`src/rtl/pattern_history_predictor.sv`:
```
// PC-indexed table of saturating counters predicting conditional-branch direction.
// Optional global-history XOR indexing is enabled by defining GSHARE_EN.
module pattern_history_predictor #(
    parameter int PC_WIDTH   = 32,
    parameter int INDEX_BITS = 6,
    parameter int CTR_BITS   = 2,
    parameter int GHR_BITS   = 6
) (
    input  logic                  clk,
    input  logic                  rst,
    input  logic [PC_WIDTH-1:0]   fetch_pc,
    output logic                  pred_taken,
    output logic [INDEX_BITS-1:0] pred_index,
    input  logic                  upd_valid,
    input  logic [INDEX_BITS-1:0] upd_index,
    input  logic                  upd_taken,
    output logic                  init_busy
);

    localparam int ENTRIES = 2 ** INDEX_BITS;
    localparam logic [CTR_BITS-1:0] WNT = {1'b0, {(CTR_BITS-1){1'b1}}};
    localparam logic [CTR_BITS:0]   CTR_MAX_EXT = {1'b0, {CTR_BITS{1'b1}}};
    localparam logic [CTR_BITS:0]   ONE_EXT = 1;
    localparam logic [INDEX_BITS-1:0] LAST_ENTRY = INDEX_BITS'(ENTRIES - 1);

    typedef enum logic {INIT, RUN} state_t;

    state_t                 state, state_next;
    logic [INDEX_BITS-1:0]  sweep_cnt;
    logic [INDEX_BITS-1:0]  base_idx;
    logic [INDEX_BITS-1:0]  ghr_ext;
    logic [CTR_BITS-1:0]    table_q [ENTRIES];
    logic [CTR_BITS:0]      cur_ext, upd_ext;
    logic                   unused_pc_bits;

    assign base_idx       = fetch_pc[INDEX_BITS+1:2];
    assign unused_pc_bits = ^{fetch_pc[PC_WIDTH-1:INDEX_BITS+2], fetch_pc[1:0]};

    always_ff @(posedge clk or posedge rst) begin
        if (rst) state <= INIT;
        else     state <= state_next;
    end

    always_comb begin
        state_next = state;
        init_busy  = 1'b0;
        case (state)
            INIT: begin
                init_busy = 1'b1;
                if (sweep_cnt == LAST_ENTRY) state_next = RUN;
            end
            RUN: init_busy = 1'b0;
            default: state_next = INIT;
        endcase
    end

    always_ff @(posedge clk or posedge rst) begin
        if (rst)                sweep_cnt <= '0;
        else if (state == INIT) sweep_cnt <= sweep_cnt + 1'b1;
    end

    // One bit wider than the counter so saturation compares never see a wrapped value.
    always_comb begin
        cur_ext = {1'b0, table_q[upd_index]};
        upd_ext = cur_ext;
        if (upd_taken) begin
            if (cur_ext != CTR_MAX_EXT) upd_ext = cur_ext + ONE_EXT;
        end else begin
            if (cur_ext != '0) upd_ext = cur_ext - ONE_EXT;
        end
    end

    // Array is deliberately not reset; the INIT sweep fills it.
    always_ff @(posedge clk) begin
        if (state == INIT)  table_q[sweep_cnt] <= WNT;
        else if (upd_valid) table_q[upd_index] <= upd_ext[CTR_BITS-1:0];
    end

`ifdef GSHARE_EN
    logic [GHR_BITS-1:0] ghr;

    always_ff @(posedge clk or posedge rst) begin
        if (rst)                             ghr <= '0;
        else if (state == RUN && upd_valid)  ghr <= GHR_BITS'({ghr, upd_taken});
    end

    always_comb begin
        ghr_ext = '0;
        ghr_ext[GHR_BITS-1:0] = ghr;
    end
`else
    logic [GHR_BITS-1:0] unused_ghr;
    assign unused_ghr = '0;
    assign ghr_ext    = '0;
`endif

    assign pred_index = base_idx ^ ghr_ext;
    assign pred_taken = (state == RUN) && table_q[pred_index][CTR_BITS-1];

endmodule

```
`config.mk`:
```
export PLATFORM = asap7
export DESIGN_NAME = pattern_history_predictor
export DESIGN_NICKNAME = d
export VERILOG_FILES = /design/src/rtl/pattern_history_predictor.sv
export SDC_FILE = /design/constraint.sdc
export NUM_CORES = 1
export LEC_CHECK = 0
export ABC_CLOCK_PERIOD_IN_PS = 810
export BUFFER_PORTS_ARGS = -buffer_cell BUFx4_ASAP7_75t_R
export CAP_MARGIN = 20
export CELL_PAD_IN_SITES_DETAIL_PLACEMENT = 0
export CELL_PAD_IN_SITES_GLOBAL_PLACEMENT = 1
export CORE_ASPECT_RATIO = 1.5
export CORE_UTILIZATION = 52
export CORNER = TC
export DETAILED_ROUTE_END_ITERATION = 8
export GPL_TIMING_DRIVEN = 1
export HOLD_SLACK_MARGIN = 6.0
export PLACE_DENSITY = 0.89
export SLEW_MARGIN = 20
export SYNTH_ARGS = -nofsm -noshare
export SYNTH_HDL_FRONTEND = slang
export SYNTH_SLANG_ARGS = --single-unit
export TNS_END_PERCENT = 50
```
`constraint.sdc`:
```
# times in ps, capacitances in fF
create_clock -name clk -period 810 [get_ports clk]
set_clock_uncertainty 5 [all_clocks]
set_input_delay 81 -clock clk [delete_from_list [all_inputs] [get_ports clk]]
set_output_delay 81 -clock clk [all_outputs]
set_load 0.5 [all_outputs]
```
Word-level counts from Yosys, hierarchy flattened
Memory sizes are Yosys's and may differ from the RTL's. Index checks and enable logic that the tools add are counted.

Memories: 1. Output and inout port bits: 8. Flip-flop bits (word level): 7. Logic and storage cells: 25. Input port bits: 42. Bits in writable memories: 128.

Eq/ne operators: 2. Mux-type cells: 13. Reduce and logical (&&, ||, !) cells: 3. Bitwise logic cells: 1. Add/subtract/negate cells: 3.

Memories: table_q (depth 64, width 2, read ports 2, clocked after Yosys merged registers in 0, wr ports 1, RTL line 32) `logic [CTR_BITS-1:0] table_q [ENTRIES];`.

Operators with widths (number): 2-to-1 mux 2 bit (4); 2-to-1 mux 1 bit (7); adder 6 x 1 -> 6 bit (second input constant) (1); == test 6 bit (second input constant) (1); 2-to-1 mux 6 bit (1); adder 2 x 1 -> 2 bit (second input constant) (1); inequality test 2 bit (second input constant) (1); one-hot mux 1 bit (2 select lines) (1); nonzero test 2 bit (1); OR reduction 2 bit (1); subtractor 2 x 1 -> 2 bit (second input constant) (1); logical AND 1 bit (1); NOT 1 bit (1).

Longest topological paths before layout
Word-level depth: 5. Gate-level depth with buffers: 11. Gate-level depth less buffers: 8.

Worst setup path before layout
Ideal clock, no wire load.

Path kind: input-to-reg. Start: input port upd_index[0]. End: memory table_q[62][1]. Path slack: 397.6 ps. Setup time: 5.8 ps. Buffers on the path: 3. Cell stages on the path: 11. Arrival time: 401.6 ps. Data required time: 799.2 ps. Cell sequence: BUFx6f > BUFx6f > NAND2x1 > OA211x2 > OA33x2 > OA211x2 > OA211x2 > AO221x1 > MAJx3 > BUFx6f > AO22x2.

Cells in the longest elaborated chain, start to end: 5. Elaborated cells between the ends (all ways): 10. Classes of those cells: 2 x add/sub; 1 x eq/ne; 5 x mux; 1 x reduce/logical; 1 x memory.

RTL lines: start: declaration (RTL line 15) `input logic [INDEX_BITS-1:0] upd_index,`; memory (64 x 2 bit); subtractor 2 x 1 -> 2 bit, or another cell as far along (RTL line 69) `if (cur_ext != '0) upd_ext = cur_ext - ONE_EXT;`; 2-to-1 mux 2 bit (on tied branches) (RTL line 69, 67); 2-to-1 mux 2 bit (RTL line 66) `if (upd_taken) begin`; 2-to-1 mux 2 bit (no line); end: declaration (RTL line 32).

Several ways; a longest one is shown, not always the timed one.

Worst setup path in the final report
Start: input port upd_index[0]. End: memory table_q[54][0].

Same word-level chain as after synthesis.

==> impl_metrics.env <==
export IMPL_mostFrequentLayoutCells="146 x NAND2x1_ASAP7_75t_R, 128 x DFFHQNx1_ASAP7_75t_R, 116 x INVx1_ASAP7_75t_R"
export IMPL_globalRouteTotalUtil_pct=11.2
export IMPL_clock_sinks=135
export IMPL_crit_path_cell_trace="BUFx4 -> INVx2 -> OA211x2 -> OA21x2 -> OR4x1 -> OA211x2 -> AOI221x1 -> MAJx2 -> BUFx3 -> OA21x2"
export IMPL_count_of_final_hold_check_violations=0
export IMPL_cts_buffers=17
export IMPL_drv_max_cap_violation_count=0
export IMPL_post_dp_hpwl_um=1870
export IMPL_busiest_layer="M3"
export IMPL_postSynthCellCount=1039
export IMPL_gr_usage_m2_pct=22.5
export IMPL_via_count_of_the_first_global_routing_pass=7952
export IMPL_post_synth_and_or_nand_nor_area_fraction_pct=29.8
export IMPL_critical_path_top_delay_family="buffers and inverters"
export IMPL_synthesis_area_per_instance_um2=0.118
export IMPL_effective_utilization_at_floorplan_pct=52.6
export IMPL_worst_path_arrival_ps=662
export IMPL_final_util_pct=55.0
export IMPL_gr_total_overflow=0
export IMPL_grt_util_m4_pct=2.09
export IMPL_flow_area_growth_from_synthesis_pct=4.67
export IMPL_outcome="completed"
export IMPL_floorplan_die_width_um=14.5
export IMPL_rsz0062_at_grt="false"
export IMPL_hold_path_class="input port to asynchronous set/reset pin"
export IMPL_clkTransAtPathRegs_ps=15
export IMPL_synth_xor_area_share_pct=0.657
export IMPL_floorplan_die_area_um2=301
export IMPL_post_cts_resized_instances=0
export IMPL_post_synth_main_area_contributors="DFFHQNx1_ASAP7_75t_R 31%, NAND2x1_ASAP7_75t_R 10%, OA211x2_ASAP7_75t_R 8.9%"
export IMPL_max_stage_delay_ps=98
export IMPL_wire_per_inst_um=2.41
export IMPL_final_gp_congestion=0.606
export IMPL_tightest_slew_ps=274
export IMPL_final_min_clock_period_ps=600
export IMPL_globalRoutem3Util_pct=26.1
export IMPL_critPathBufInv=3
export IMPL_number_of_detailed_routing_iterations_run_before_antenna_repair=5
export IMPL_drive_above_1_share_pct=31.8
export IMPL_finalNonFillerCells=1160
export IMPL_timing_max_slew_rel_slack_pct=14.3
export IMPL_area_share_of_the_leading_cell_type_in_the_synthesized_netlist_pct=30.6
export IMPL_p_leak_nw=120
export IMPL_synth_comb_area_leader="simple AND/OR/NAND/NOR gates"
export IMPL_critPathSlowestCell="INVx2_ASAP7_75t_R"
export IMPL_synth_compound_area_share_pct=26.8
export IMPL_crit_path_start_kind="input port"
export IMPL_tritoncts="done"
export IMPL_tns_ps=0
export IMPL_drc_errors=0
export IMPL_io_buffer_count=23
export IMPL_netlist_cell_type_count=35
export IMPL_ys_warn_count=1
export IMPL_cts_path_max_buffers=2
export IMPL_core_area_um2=232
export IMPL_die_height_um=20.8
export IMPL_htreeDepth=4
export IMPL_timing_final_max_slew_violations=0
export IMPL_maximum_number_of_pins_on_one_net_before_global_route_repair=65
export IMPL_first_pass_grt_wire_length_um=4170
export IMPL_worst_endpoint_required_ps=872
export IMPL_routed_wirelength_um=2800
export IMPL_final_common_cell="NAND2x1_ASAP7_75t_R"
export IMPL_synth_seq_area_share_pct=32.7
export IMPL_biggest_area_consumer_among_synthesized_cells="DFFHQNx1_ASAP7_75t_R"
export IMPL_clock_insertion_delay_at_the_later_pin_of_the_skew_report_ps=87
export IMPL_detail_route_vias_per_cell=7.73
export IMPL_post_synth_instance_area_um2=122
export IMPL_fp_row_count=69
export IMPL_period_share_pct=74.0
export IMPL_nNetsFinal=1051
export IMPL_largest_vdd_supply_drop_v=0.00162
export IMPL_fmax_mhz=1670
export IMPL_worst_path_max_fanout=60
export IMPL_detail_route_iter0_violations=205
export IMPL_post_synthesis_sequential_element_count=135
export IMPL_worstSetupPathType="input port to flop"
export IMPL_ant_nets=0
export IMPL_timing_critical_path_to_type="flop"
export IMPL_power_density_nw_per_um2=3490
export IMPL_routed_via_count=8969
export IMPL_synth_fa_ha_area_share_pct=0.227
export IMPL_clk_root_buffer_cell="BUFx4_ASAP7_75t_R"
export IMPL_power_total_mw=0.446
export IMPL_post_place_cells=1127
export IMPL_setup_viol=0
export IMPL_io_pins=50
export IMPL_num_antenna_cells=0
[per-stage QoR]
step | instance area [um2] | worst slack (ps) | hold WS (ps)
6_report | 128 | 210 | 23.8
5_1_grt | 128 | 192 | 20.3
4_1_cts | 128 | 214 | 22.4
3_5_place_dp | 122 | 125 | 60.3
3_3_place_gp | 122 | 128 | 60.4
2_1_floorplan | 122 | 398 | 59.0
[routing by layer]
layer  vias up  share of wire, %  routed length [um]
M1        3465                 -                   -
M2        4991                35                 970
M3         459                55                1550
M4          54               7.2                 203
M5           0               2.6                  73
M6           0                 0                   0
M7           -                 0                   0
[flip-flops by register name (all words and copies together), names as in the netlist]
register   count
state          1
sweep_cnt      6
table_q      128
[Yosys cell counts]
master,n
AO22x2_ASAP7_75t_R,19
BUFx2_ASAP7_75t_R,69
AND3x1_ASAP7_75t_R,61
TIEHIx1_ASAP7_75t_R,1
MAJx3_ASAP7_75t_R,1
NOR2x1_ASAP7_75t_R,73
OA33x2_ASAP7_75t_R,3
XOR2x2_ASAP7_75t_R,3
OAI21x1_ASAP7_75t_R,4
MAJx2_ASAP7_75t_R,1
AOI221x1_ASAP7_75t_R,1
OR3x1_ASAP7_75t_R,55
NOR3x1_ASAP7_75t_R,1
AO222x2_ASAP7_75t_R,1
BUFx3_ASAP7_75t_R,6
OA21x2_ASAP7_75t_R,34
INVx2_ASAP7_75t_R,1
AO21x1_ASAP7_75t_R,74
OR2x2_ASAP7_75t_R,15
AOI21x1_ASAP7_75t_R,9
AO221x1_ASAP7_75t_R,2
AND4x1_ASAP7_75t_R,1
INVx1_ASAP7_75t_R,116
XNOR2x2_ASAP7_75t_R,2
BUFx4f_ASAP7_75t_R,1
DFFHQNx1_ASAP7_75t_R,128
OA22x2_ASAP7_75t_R,40
OR5x1_ASAP7_75t_R,5
BUFx6f_ASAP7_75t_R,8
NAND2x1_ASAP7_75t_R,146
OA211x2_ASAP7_75t_R,93
AND2x2_ASAP7_75t_R,48
OA31x2_ASAP7_75t_R,3
DFFASRHQNx1_ASAP7_75t_R,7
OR4x1_ASAP7_75t_R,7
[report_power, final]
part	total (mW)	internal (mW)	switching, mW	leakage (nW)
Combinational	0.0444	0.0162	0.0281	83.4
Clock	0.208	0.128	0.0795	7.73
Sequential	0.194	0.194	0	28.8
Total	0.446	0.339	0.108	120
[layout make-up]
type	count	area, um2
flip-flops and latches	135	40.0
repair buffers	29	2.86
well taps	138	4.02
multi-input cells	702	70.1
clock buffers	28	5.10
tie cells	7	0.306
inverters	117	5.13
fillers	1325	105
clock inverters	4	0.292
[path summary, 6_finish.rpt]
path	startpoint	cells past startpoint	endpoint	slack, ps
worst max-delay path	upd_index[0]	10	table_q[54][0]$_DFFE_PP_	210
worst min-delay path	rst	3	sweep_cnt[5]$_DFFE_PP0N_	24
worst max register to register	state$_DFF_PP0_	6	table_q[57][0]$_DFFE_PP_	333
worst min register to register	table_q[22][0]$_DFFE_PP_	2	table_q[22][0]$_DFFE_PP_	60
max in group asynchronous	rst	3	sweep_cnt[1]$_DFFE_PP0N_	753
min in group clk	table_q[22][0]$_DFFE_PP_	2	table_q[22][0]$_DFFE_PP_	60
[repair_timing]
action | in CTS | in global routing
hold endpoints to repair | 6 | 0
hold buffers | 1 | 0
setup buffers | 0 | 0
[logic make-up (layout without fill, tap and decap cells)]
| group | count (synthesis) | after routing |
|---|---|---|
| other cells | 1 | 7 |
| fa+ha+maj | 2 | 2 |
| simple gates | 412 | 412 |
| flops | 135 | 135 |
| compound gates | 283 | 283 |
| xor+xnor | 5 | 5 |
| buf+inv | 201 | 178 |
[worst reg2reg max path, stage delays in order, from the launching register on]
cell and delay [ps]:
DFFASRHQNx1_ASAP7_75t_R 88, INVx1_ASAP7_75t_R 67, AND2x2_ASAP7_75t_R 69, BUFx3_ASAP7_75t_R 83, AND3x1_ASAP7_75t_R 123, INVx1_ASAP7_75t_R 11
OA21x2_ASAP7_75t_R 23
(Power assumes the default switching activity.)
